`src/rtl/bp_pkg.sv`:
```
// Shared types and defaults for the branch update tracker in front of the
// 2-bit saturating branch predictor.
package bp_pkg;

    localparam int BP_DEPTH_DEF = 4;
    localparam int BP_CNT_W_DEF = 16;

    // One outstanding branch: filled is set once the predictor's answer lands.
    typedef struct packed {
        logic filled;
        logic pred;
    } bp_entry_t;

endpackage

```
`src/rtl/bp_pred_fifo.sv`:
```
// In-order store of outstanding branch predictions. A slot is reserved at
// fetch and filled one cycle later, when the predictor answers.
module bp_pred_fifo
    import bp_pkg::*;
#(
    parameter int DEPTH = BP_DEPTH_DEF,
    parameter int PTR_W = $clog2(DEPTH)
) (
    input  logic             clk,
    input  logic             reset,
    input  logic             clear,
    input  logic             reserve,
    input  logic             fill,
    input  logic             fill_pred,
    input  logic             pop,
    output logic [PTR_W:0]   count,
    output bp_entry_t        head,
    output logic             empty
);

    bp_entry_t        mem [DEPTH];
    logic [PTR_W-1:0] head_ptr;
    logic [PTR_W-1:0] tail_ptr;
    logic [PTR_W-1:0] fill_idx;

    // The tail has already moved past the slot reserved last cycle.
    assign fill_idx = tail_ptr - 1'b1;
    assign head     = mem[head_ptr];
    assign empty    = (count == '0);

    always_ff @(posedge clk or posedge reset) begin
        if (reset) begin
            head_ptr <= '0;
            tail_ptr <= '0;
            count    <= '0;
            for (int i = 0; i < DEPTH; i++) mem[i] <= '0;
        end else if (clear) begin
            head_ptr <= '0;
            tail_ptr <= '0;
            count    <= '0;
            for (int i = 0; i < DEPTH; i++) mem[i] <= '0;
        end else begin
            if (reserve) begin
                mem[tail_ptr] <= '0;
                tail_ptr      <= tail_ptr + 1'b1;
            end
            if (fill) begin
                mem[fill_idx] <= '{filled: 1'b1, pred: fill_pred};
            end
            // A pop only ever targets a filled head, so it never meets the fill slot.
            if (pop) begin
                mem[head_ptr].filled <= 1'b0;
                head_ptr             <= head_ptr + 1'b1;
            end
            case ({reserve, pop})
                2'b10:   count <= count + 1'b1;
                2'b01:   count <= count - 1'b1;
                default: count <= count;
            endcase
        end
    end

endmodule

```
`src/rtl/branch_update_tracker.sv`:
```
// Issues predictor lookups for fetched branches, matches predictions to
// in-order resolutions, flags mispredicts and schedules predictor training.
module branch_update_tracker
    import bp_pkg::*;
#(
    parameter int DEPTH = BP_DEPTH_DEF,
    parameter int PTR_W = $clog2(DEPTH),
    parameter int CNT_W = BP_CNT_W_DEF
) (
    input  logic             clk,
    input  logic             reset,
    input  logic             flush,
    input  logic             fetch_valid,
    output logic             fetch_ready,
    output logic             fetch_pred_valid,
    output logic             fetch_pred,
    input  logic             resolve_valid,
    input  logic             resolve_taken,
    output logic             resolve_ready,
    output logic             request,
    input  logic             prediction,
    output logic             result,
    output logic             taken,
    output logic             mispredict_valid,
    output logic             mispredict,
    output logic [CNT_W-1:0] resolved_cnt,
    output logic [CNT_W-1:0] mispred_cnt
);

    localparam logic [PTR_W:0] FULL_CNT = (PTR_W + 1)'(DEPTH);

    function automatic logic [CNT_W-1:0] sat_inc(input logic [CNT_W-1:0] v,
                                                 input logic en);
        return (en && !(&v)) ? v + 1'b1 : v;
    endfunction

    logic [PTR_W:0]   count;
    bp_entry_t        head;
    logic             empty;
    logic             full;
    logic             resolve_fire;
    logic             mis_now;

    logic             cap_pend_p1;
    logic             upd_pend;
    logic             upd_taken;
    logic             vld_p1;
    logic             mis_p1;
    logic [CNT_W-1:0] resolved_q;
    logic [CNT_W-1:0] mispred_q;

    assign full          = (count == FULL_CNT);
    assign fetch_ready   = !full && !flush;
    assign request       = fetch_valid && fetch_ready;
    // A resolved branch must train before the next one may resolve.
    assign resolve_ready = !empty && head.filled && !upd_pend && !flush;
    assign resolve_fire  = resolve_valid && resolve_ready;
    assign mis_now       = head.pred != resolve_taken;

    // The predictor ignores result while request is high, so lookups win.
    assign result           = upd_pend && !request;
    assign taken            = upd_taken;
    assign fetch_pred_valid = cap_pend_p1;
    assign fetch_pred       = prediction;
    assign mispredict_valid = vld_p1;
    assign mispredict       = mis_p1;
    assign resolved_cnt     = resolved_q;
    assign mispred_cnt      = mispred_q;

    bp_pred_fifo #(
        .DEPTH (DEPTH),
        .PTR_W (PTR_W)
    ) u_fifo (
        .clk       (clk),
        .reset     (reset),
        .clear     (flush),
        .reserve   (request),
        .fill      (cap_pend_p1),
        .fill_pred (prediction),
        .pop       (resolve_fire),
        .count     (count),
        .head      (head),
        .empty     (empty)
    );

    // p0 -> p1: lookup capture, resolve outcome and statistics
    always_ff @(posedge clk or posedge reset) begin
        if (reset) begin
            cap_pend_p1 <= 1'b0;
            upd_pend    <= 1'b0;
            upd_taken   <= 1'b0;
            vld_p1      <= 1'b0;
            mis_p1      <= 1'b0;
            resolved_q  <= '0;
            mispred_q   <= '0;
        end else begin
            cap_pend_p1 <= request && !flush;
            if (resolve_fire) begin
                upd_pend  <= 1'b1;
                upd_taken <= resolve_taken;
            end else if (result) begin
                upd_pend  <= 1'b0;
            end
            vld_p1 <= resolve_fire;
            if (resolve_fire) mis_p1 <= mis_now;
            resolved_q <= sat_inc(resolved_q, resolve_fire);
            mispred_q  <= sat_inc(mispred_q, resolve_fire && mis_now);
        end
    end

endmodule

```
`config.mk`:
```
export PLATFORM = ihp-sg13g2
export DESIGN_NAME = branch_update_tracker
export DESIGN_NICKNAME = d
export VERILOG_FILES = /design/src/rtl/bp_pkg.sv /design/src/rtl/bp_pred_fifo.sv /design/src/rtl/branch_update_tracker.sv
export SDC_FILE = /design/constraint.sdc
export NUM_CORES = 1
export LEC_CHECK = 0
export ABC_AREA = 1
export BUFFER_PORTS_ARGS = -buffer_cell sg13g2_buf_2
export CAP_MARGIN = 30
export CORE_AREA = 25 25 194 130
export CTS_CLUSTER_DIAMETER = 40
export DETAILED_ROUTE_END_ITERATION = 8
export DIE_AREA = 0 0 219 155
export REMOVE_ABC_BUFFERS = 1
export SLEW_MARGIN = 25
export SYNTH_ARGS = -nofsm -noshare
export SYNTH_HDL_FRONTEND = slang
export SYNTH_SLANG_ARGS = --single-unit
```
`constraint.sdc`:
```
create_clock -name clk -period 2.6 [get_ports clk]
set_input_delay 0.39 -clock clk [delete_from_list [all_inputs] [get_ports clk]]
set_output_delay 0.39 -clock clk [all_outputs]
set_load 0.02 [all_outputs]
```
# Word level (Yosys, flattened, before mapping)
# Index checks and enable logic that the tools add are counted.
[word_totals] regBits=52 inputBits=7 elab_cells=93
[classes] addsub=7 order_cmp=6 n_eq_ne=4 mux=25 bitwise_logic=5 n_reduce_logical=28
[ops] op="$mux W8" count=6
[ops] op="$add A16 B1 Y16 const B" count=2
[ops] op="$reduce_and A16 Y1" count=2
[ops] op="$mux W2" count=9
[ops] op="$bwmux W8" count=2
[ops] op="$logic_and A1 B1 Y1" count=14
[ops] op="$demux W2 S2" count=3
[ops] op="$ge A3 B3 Y1 const B" count=3
[ops] op="$lt A3 B1 Y1 const B" count=3
[ops] op="$not A2 Y3" count=3
[ops] op="$and A8 B8 Y8" count=1
[ops] op="$not A8 Y8" count=1
[ops] op="$logic_not A1 Y1" count=7
[ops] op="$pmux W3 S2" count=1
[ops] op="$reduce_bool A2 Y1" count=3
[ops] op="$add A2 B1 Y2 const B" count=2
[ops] op="$bmux W2 S2" count=1
[ops] op="$add A3 B1 Y3 const B" count=1
[ops] op="$eq A3 B3 Y1 const B" count=1
[ops] op="$logic_not A3 Y1" count=1
[ops] op="$mux W3" count=1
[ops] op="$reduce_bool A3 Y1" count=1
[ops] op="$sub A3 B1 Y3 const B" count=1
[ops] op="$eq A2 B1 Y1 const B" count=1
[ops] op="4 further kinds" count=5

# Depth between registers and ports, before layout
# Gate-level depths: netlist of the first run.
[logic_depth] depth_word=15 mapped_depth=15

# Hierarchy
# Synthesis of the first run repeated with hierarchy kept, for this count alone.
[unflattened] hier_cells=331 hier_area_um2=5033.0
[modules_own_cells] mod="branch_update_tracker" n_inst=1 cells_each=220 area_each_um2=3460.1
[modules_own_cells] mod="bp_pred_fifo" n_inst=1 cells_each=111 area_each_um2=1573.0

# Worst setup path before layout of the first run
# No wires, ideal clock.
[synth_timing] path_kind="input-to-reg" start="input flush" end="register mispred_q[5], in the netlist mispred_cnt[5]" setup_time_ns=0.120 arrival_ns=1.754 required_ns=2.480 setup_slack_ns=0.726 path_stages=12 n_path_buf=2 path_cell_list="buf_1 -> inv_1 -> nand3_1 -> nor2_1 -> nand2_1 -> inv_1 -> nand2_1 -> inv_1 -> nand2_2 -> buf_4 -> nand2_1 -> nand2_1"
[synth_via] elab_chain_cells=5
[synth_lines] item="from (decl)" line="branch_update_tracker.sv:12" rtl="input logic flush,"
[synth_lines] item="$logic_not A1 Y1" line="branch_update_tracker.sv:56" rtl="assign resolve_ready = !empty && head.filled && !upd_pend && !flush;"
[synth_lines] item="$logic_and A1 B1 Y1" line="branch_update_tracker.sv:56"
[synth_lines] item="via resolve_ready" line="branch_update_tracker.sv:19" rtl="output logic resolve_ready,"
[synth_lines] item="$logic_and A1 B1 Y1" line="branch_update_tracker.sv:57" rtl="assign resolve_fire = resolve_valid && resolve_ready;"
[synth_lines] item="$logic_and A1 B1 Y1" line="branch_update_tracker.sv:107" rtl="mispred_q <= sat_inc(mispred_q, resolve_fire && mis_now);"
[synth_lines] item="$logic_and A1 B1 Y1" line="branch_update_tracker.sv:34" rtl="return (en && !(&v)) ? v + 1'b1 : v;"
[synth_lines] item="to (signal assigned)" line="branch_update_tracker.sv:107"
[synth_lines] item="to (decl)" line="branch_update_tracker.sv:50" rtl="logic [CNT_W-1:0] mispred_q;"
# The timed path passes the listed nets, and every way through them passes these cells.
# A chain may end at the register's enable or synchronous reset.

# Worst setup path after layout of the first run
[layout_timing] start="register mispred_q[0], in the netlist mispred_cnt[0]" end="register mispred_q[3], in the netlist mispred_cnt[3]"
[layout_via] elab_chain_cells=3
[layout_lines] item="branches (longest 3 deep; another with $add A16 B1 Y16)"
# Parallel ways; which one is timed is not known.

==> impl_metrics.json, run 1 <==
{
  "ir_drop_v": 0.003486,
  "synth_cell_type_count": 24,
  "rsz0062_at_grt": "no",
  "min_path_cells": 2,
  "ctsHtreeMaxLevel": 3,
  "grt_pass1_vias": 2473,
  "design_area_um2": 5726,
  "antenna_found_initial": 0,
  "leakagePower_nw": 735.8,
  "route.detailed.drc": 0,
  "worstSetupPathType": "register to register",
  "numCtsBuffers": 9,
  "min_path_type": "register to register",
  "grt-ovfl-total": 0,
  "p_int_mw": 1.528,
  "drt_iter0_markers": 108,
  "core_area_um2": 17200,
  "dr_wl_metal4_um": 71,
  "power_frac_comb_pct": 11.2,
  "drv_slew": 0,
  "die_h_um": 155,
  "skew_ps": 3.643,
  "grt_max_degree": 9,
  "crit_slowest_cell": "nand3_1",
  "path_cells": "nand2_2 > nor2b_2 > nand2_1 > nor2b_2 > nand3_1 > nor2b_2 > nand2_1 > nor2b_2 > nand2_2 > nor3_2 > nand3_1 > nand2_2 > buf_1 > nand2_1 > nand2_1",
  "fanout_violations": 0,
  "crit_fanout": 8,
  "cts_tree": "built",
  "seq_power_share_pct": 64.7,
  "status": "finished clean",
  "path_clk_slew_ps": 30,
  "grt_usage_pct": 4.189,
  "cp_data_required_time_ps": 2660,
  "drt-wirelength-per-cell_um": 25.24,
  "dp_hpwl_um": 8054,
  "wl_metal2_um": 5074,
  "die-width_um": 219,
  "setup_violations": 0,
  "via_per_inst": 5.890,
  "avgSynthCellArea_um2": 15.41,
  "cp_top_family": "simple AND/OR/NAND/NOR gates",
  "swShare_pct": 19.58,
  "dr_wl_metal3_um": 4934,
  "clockPowerShare_pct": 24.1,
  "placed_area_um2": 5492,
  "crit_buf_inv": 1,
  "r2r_cells": 15,
  "ios": 48,
  "area_growth_pct": 13.61,
  "synth-seq-cells": 52,
  "grt_pass1_wl_um": 16320,
  "post-route-min-period_ps": 2191,
  "cts-root-buf": "buf_8",
  "grtUsagemetal4_pct": 0,
  "hold_viol_final": 0,
  "gr-usage-metal2_pct": 9.762,
  "place_congestion": 0.5020,
  "netlist_area_um2": 5040,
  "start_util_pct": 29.31,
  "rows": 27,
  "ant_nets": 0,
  "tns_ps": 0,
  "syn-instance-count": 327,
  "fin_crit_sh_pct": 84.25,
  "drt_wl_total_um": 10090,
  "slowest_delay_ps": 310,
  "drive_gt1_share_pct": 17.25,
  "yosysWarnings": 1,
  "grtUsagemetal3_pct": 7.257,
  "clk_latency_ps": 180,
  "slew_headroom_pct": 87.93,
  "maxCapViolCount": 0,
  "vias": 2356,
  "worstSetupEndpointType": "register",
  "crit_arrival_ps": 2250,
  "nWellTaps": 0,
  "crit_path_start_kind": "register",
  "final_core_util_pct": 33.30,
  "tightest_slew_ps": 302.6,
  "clock_sinks": 52,
  "nNetsFinal": 405,
  "ys_seq_area_share_pct": 50.54,
  "dr.pass1.iters": 4,
  "io_buffer_count": 47,
  "post_cts_resized": 0,
  "dieArea_um2": 33950,
  "power.density_nw_per_um2": 332.1,
  "switching_power_uw": 372.4,
  "max_freq_mhz": 456.5,
  "clockBufferDepth": 2,
  "top_usage_layer": "Metal2",
  "postCtsSetupRepairBufs": 0,
  "cts_hold_buf": 0,
  "diodes": 0,
  "cp.depth": 15
}
flip-flops by register name (all words and copies together), names as in the netlist:
| signal | count |
|---|---|
| u_fifo.count | 3 |
| mispredict | 1 |
| taken | 1 |
| u_fifo.head_ptr | 2 |
| u_fifo.mem | 8 |
| upd_pend | 1 |
| mispredict_valid | 1 |
| resolved_cnt | 16 |
| u_fifo.tail_ptr | 2 |
| mispred_cnt | 16 |
| fetch_pred_valid | 1 |
metal layers:
layer	part of all wire, %	vias up
Metal5	0.14	-
Metal4	0.70	2
Metal3	49	24
Metal2	50	1072
Metal1	-	1258
per-stage QoR:
| stage | cells | hold WS (ps) | setup WS, ps | power, mW |
|---|---|---|---|---|
| after CTS | 400 | 299.2 | 400.3 | 1.916 |
| final | 400 | 300.2 | 409.4 | 1.902 |
| after detailed placement | 387 | 289.8 | 409.5 | 1.456 |
| after global placement | 387 | 289.7 | 447.6 | 1.449 |
| after floorplan | 317 | 272.9 | 550.5 | 1.370 |
| after global routing | 400 | 322.2 | 132.4 | 1.984 |
cell families (layout without fill, tap and decap cells):
logic type / after synthesis / in the layout / synth area share, %
simple gates: 176 / 176 / 29.66
flops: 52 / 52 / 50.54
mux: 1 / 1 / 0.3600
xor+xnor: 22 / 22 / 6.336
buf+inv: 41 / 114 / 6.156
compound gates: 35 / 35 / 6.946
power by group through the flow:
stage                     clock network [mW]  logic [mW]  registers, mW
after floorplan                            0       0.119           1.25
after global placement                     0       0.213           1.24
after detailed placement                   0       0.216           1.24
after CTS                              0.469       0.218           1.23
after global routing                   0.503       0.243           1.24
final                                  0.459       0.212           1.23
layout by cell type, fill, tap and decap left out, drive strengths merged, types with 2 or more instances in the layout:
master,instances
a21o,2
a21oi,15
a221oi,4
a22oi,2
buf,79
dfrbpq,52
inv,35
nand2,66
nand2b,4
nand3,53
nand3b,2
nand4,2
nor2,30
nor2b,11
nor3,8
o21ai,12
xnor2,14
xor2,8
Yosys cell counts:
library cell  instances  area [um^2]
nor2b_2               4        50.80
a221oi_1              4        58.06
buf_4                 5        72.58
nand4_1               2        21.77
buf_1                 3        21.77
xor2_1                8        116.1
nand2_1              61        442.7
nor2b_1               7        63.50
a21oi_1              15        136.1
nor2_1               30        217.7
o21ai_1              12        108.9
a22oi_1               2        21.70
nand3b_1              2        25.40
xnor2_1              14        203.2
buf_8                 2        47.17
nor3_2                4        65.32
nand2_2               5        54.43
dfrbpq_1             52         2547
nand3_1              53        480.8
mux2_1                1        18.14
nand2b_1              4        36.29
a21o_1                2        25.40
nor3_1                4        36.29
inv_1                31        168.7
worst reg2reg max path: stages (launching register included):
cell	delay, ps
dfrbpq_1	240
nand2_2	90
nor2b_2	70
nand2_1	100
nor2b_2	90
nand3_1	170
nor2b_2	90
nand2_1	120
nor2b_2	100
nand2_2	90
nor3_2	140
nand3_1	310
nand2_2	160
buf_1	200
nand2_1	80
nand2_1	40
cell type report:
class / count / area [um^2]
fill: 1144 / 11470
inverter: 31 / 168.7
clock inverter: 4 / 21.77
timing repair buffer: 70 / 593.3
sequential: 52 / 2547
clock buffer: 9 / 212.3
multi-input combinational: 234 / 2183
final timing paths:
path / start / to / slack (ps)
max in group asynchronous: reset / resolved_cnt[8] / 1540
min in group asynchronous: reset / u_fifo.count[0] / 540
hold / removal: u_fifo.mem[4] / u_fifo.mem[4] / 300
hold reg to reg: u_fifo.mem[4] / u_fifo.mem[4] / 300
setup reg to reg: mispred_cnt[0] / mispred_cnt[3] / 410
setup / recovery: mispred_cnt[0] / mispred_cnt[3] / 410
Power figures use the tool's default switching activity.
==> inputs of run 2 (changes only) <==
Clock period 2.6 ns to 2 ns, I/O delays scaled along.
==> impl_metrics.json, run 2 (synthesized netlist as in run 1, its figures left out) <==
{
  "pre_cts_ws_ps": 151.4,
  "place_congestion": 0.5017,
  "p_total_mw": 2.476,
  "dr_wl_metal3_um": 4951,
  "ant_nets": 0,
  "holdPathEnd": "u_fifo.mem[4]",
  "route.detailed.drc": 0,
  "drt_iter0_markers": 186,
  "worstSetupPathType": "register to register",
  "area_growth_pct": 17.60,
  "dr.pass1.iters": 4,
  "dr_wl_metal4_um": 131,
  "dp_cells": 391,
  "tightest_slew_ps": 235.8,
  "cp_data_required_time_ps": 2060,
  "maxCapViolCount": 0,
  "drt-wirelength-per-cell_um": 24.53,
  "max_freq_mhz": 522.3,
  "nNetsFinal": 430,
  "setup_ws_ps": 85.23,
  "nWellTaps": 0,
  "r2r_cells": 21,
  "io_buffer_count": 47,
  "final_core_util_pct": 34.47,
  "setup_violations": 0,
  "numCtsBuffers": 9,
  "core_area_um2": 17200,
  "via_per_inst": 5.762,
  "crit_path_start_kind": "register",
  "fin_cells": 425,
  "design_area_um2": 5928,
  "worstSetupEndpointType": "register",
  "ir_drop_v": 0.004150,
  "path_clk_slew_ps": 30,
  "slew_headroom_pct": 90.60,
  "hp-start": "u_fifo.mem[4]",
  "leakagePower_nw": 721.6,
  "drt_wl_total_um": 10430,
  "vias": 2449,
  "hold_viol_final": 0,
  "ios": 48,
  "diodes": 0,
  "antenna_found_initial": 0,
  "dieArea_um2": 33950,
  "dp_hpwl_um": 7973,
  "regArea_um2": 2551,
  "grt_pass1_vias": 2464,
  "fanout_violations": 0,
  "drive_gt1_share_pct": 17.88,
  "drv_slew": 0,
  "crit_fanout": 4,
  "grt-ovfl-total": 0,
  "die_h_um": 155,
  "clk_latency_ps": 180,
  "ctsHtreeMaxLevel": 3,
  "num-fill-cells": 1151,
  "grt_max_degree": 9,
  "timing.hold.ws_ps": 303.9,
  "skew_ps": 4.445,
  "status": "finished clean",
  "tns_ps": 0,
  "clock_sinks": 52,
  "power.density_nw_per_um2": 417.6,
  "grt_pass1_wl_um": 15900,
  "min_path_cells": 2,
  "r2r_end": "mispred_cnt[6]",
  "start_util_pct": 29.31,
  "mostFrequentLayoutCells": "nand2_1 (60), nand3_1 (53), dfrbpq_1 (50), buf_2 (50), buf_1 (44)",
  "cts_tree": "built",
  "rows": 27,
  "wl_metal2_um": 5344,
  "fin_crit_sh_pct": 95.74,
  "die-width_um": 219,
  "r2r-start": "mispred_cnt[2]",
  "multi_input_area_um2": 2186,
  "r2r_slack_ps": 90,
  "post-route-min-period_ps": 1915,
  "placed_area_um2": 5530,
  "grt_usage_pct": 4.112,
  "min_path_type": "register to register",
  "cts-root-buf": "buf_8",
  "clockBufferDepth": 2,
  "final_common_cell": "nand2_1",
  "crit_arrival_ps": 1970
}
run 2: worst max-delay path, stage by stage (launching register included):
cell,delay [ps]
dfrbpq_1,220
nor2b_2,150
nand2_2,80
nor2b_2,80
nand3_1,140
buf_1,100
buf_1,70
buf_1,70
buf_1,60
buf_1,60
buf_1,60
buf_1,60
buf_1,60
buf_1,60
buf_1,60
buf_1,70
buf_1,70
buf_1,60
buf_1,60
nor2b_1,70
nand3_1,50
nand2_1,60
run 2: timing repair:
item                                   4_1_cts  5_1_grt
gates resized for setup                      0        4
hold buffers                                 0        0
setup buffers                                0       21
setup endpoints to repair                    0       20
endpoints found under the hold margin        0        0
run 2: worst max path at each step:
stage                         from              end  slack (ps)  depth (start not counted)
floorplan                    flush  mispred_cnt[13]          40                         10
global placement    mispred_cnt[0]   mispred_cnt[5]         230                         15
detailed placement  mispred_cnt[0]   mispred_cnt[7]         150                         15
CTS                 mispred_cnt[1]   mispred_cnt[5]         140                         15
global route        mispred_cnt[2]   mispred_cnt[6]         -50                         21
finish              mispred_cnt[2]   mispred_cnt[6]          90                         21
run 2: metal layers:
layer / vias to the layer above / share of wire (%) / global-route usage, %
Metal1: 1306 / - / -
Metal3: 30 / 47 / 7.277
Metal5: - / 0 / 0
Metal4: 0 / 1.3 / 0
Metal2: 1113 / 51 / 9.382
run 2: power by group:
part	internal [mW]	switching [mW]
registers	1.54	0.0633
logic	0.114	0.163
clock network	0.337	0.259
total	1.99	0.486
run 2: cell type report:
class	instances	share of cell area, %
inverters	31	2.847
clock buffers	9	3.581
repair buffers	95	13.28
multi-input cells	234	36.88
flip-flops and latches	52	43.04
clock inverters	4	0.3673
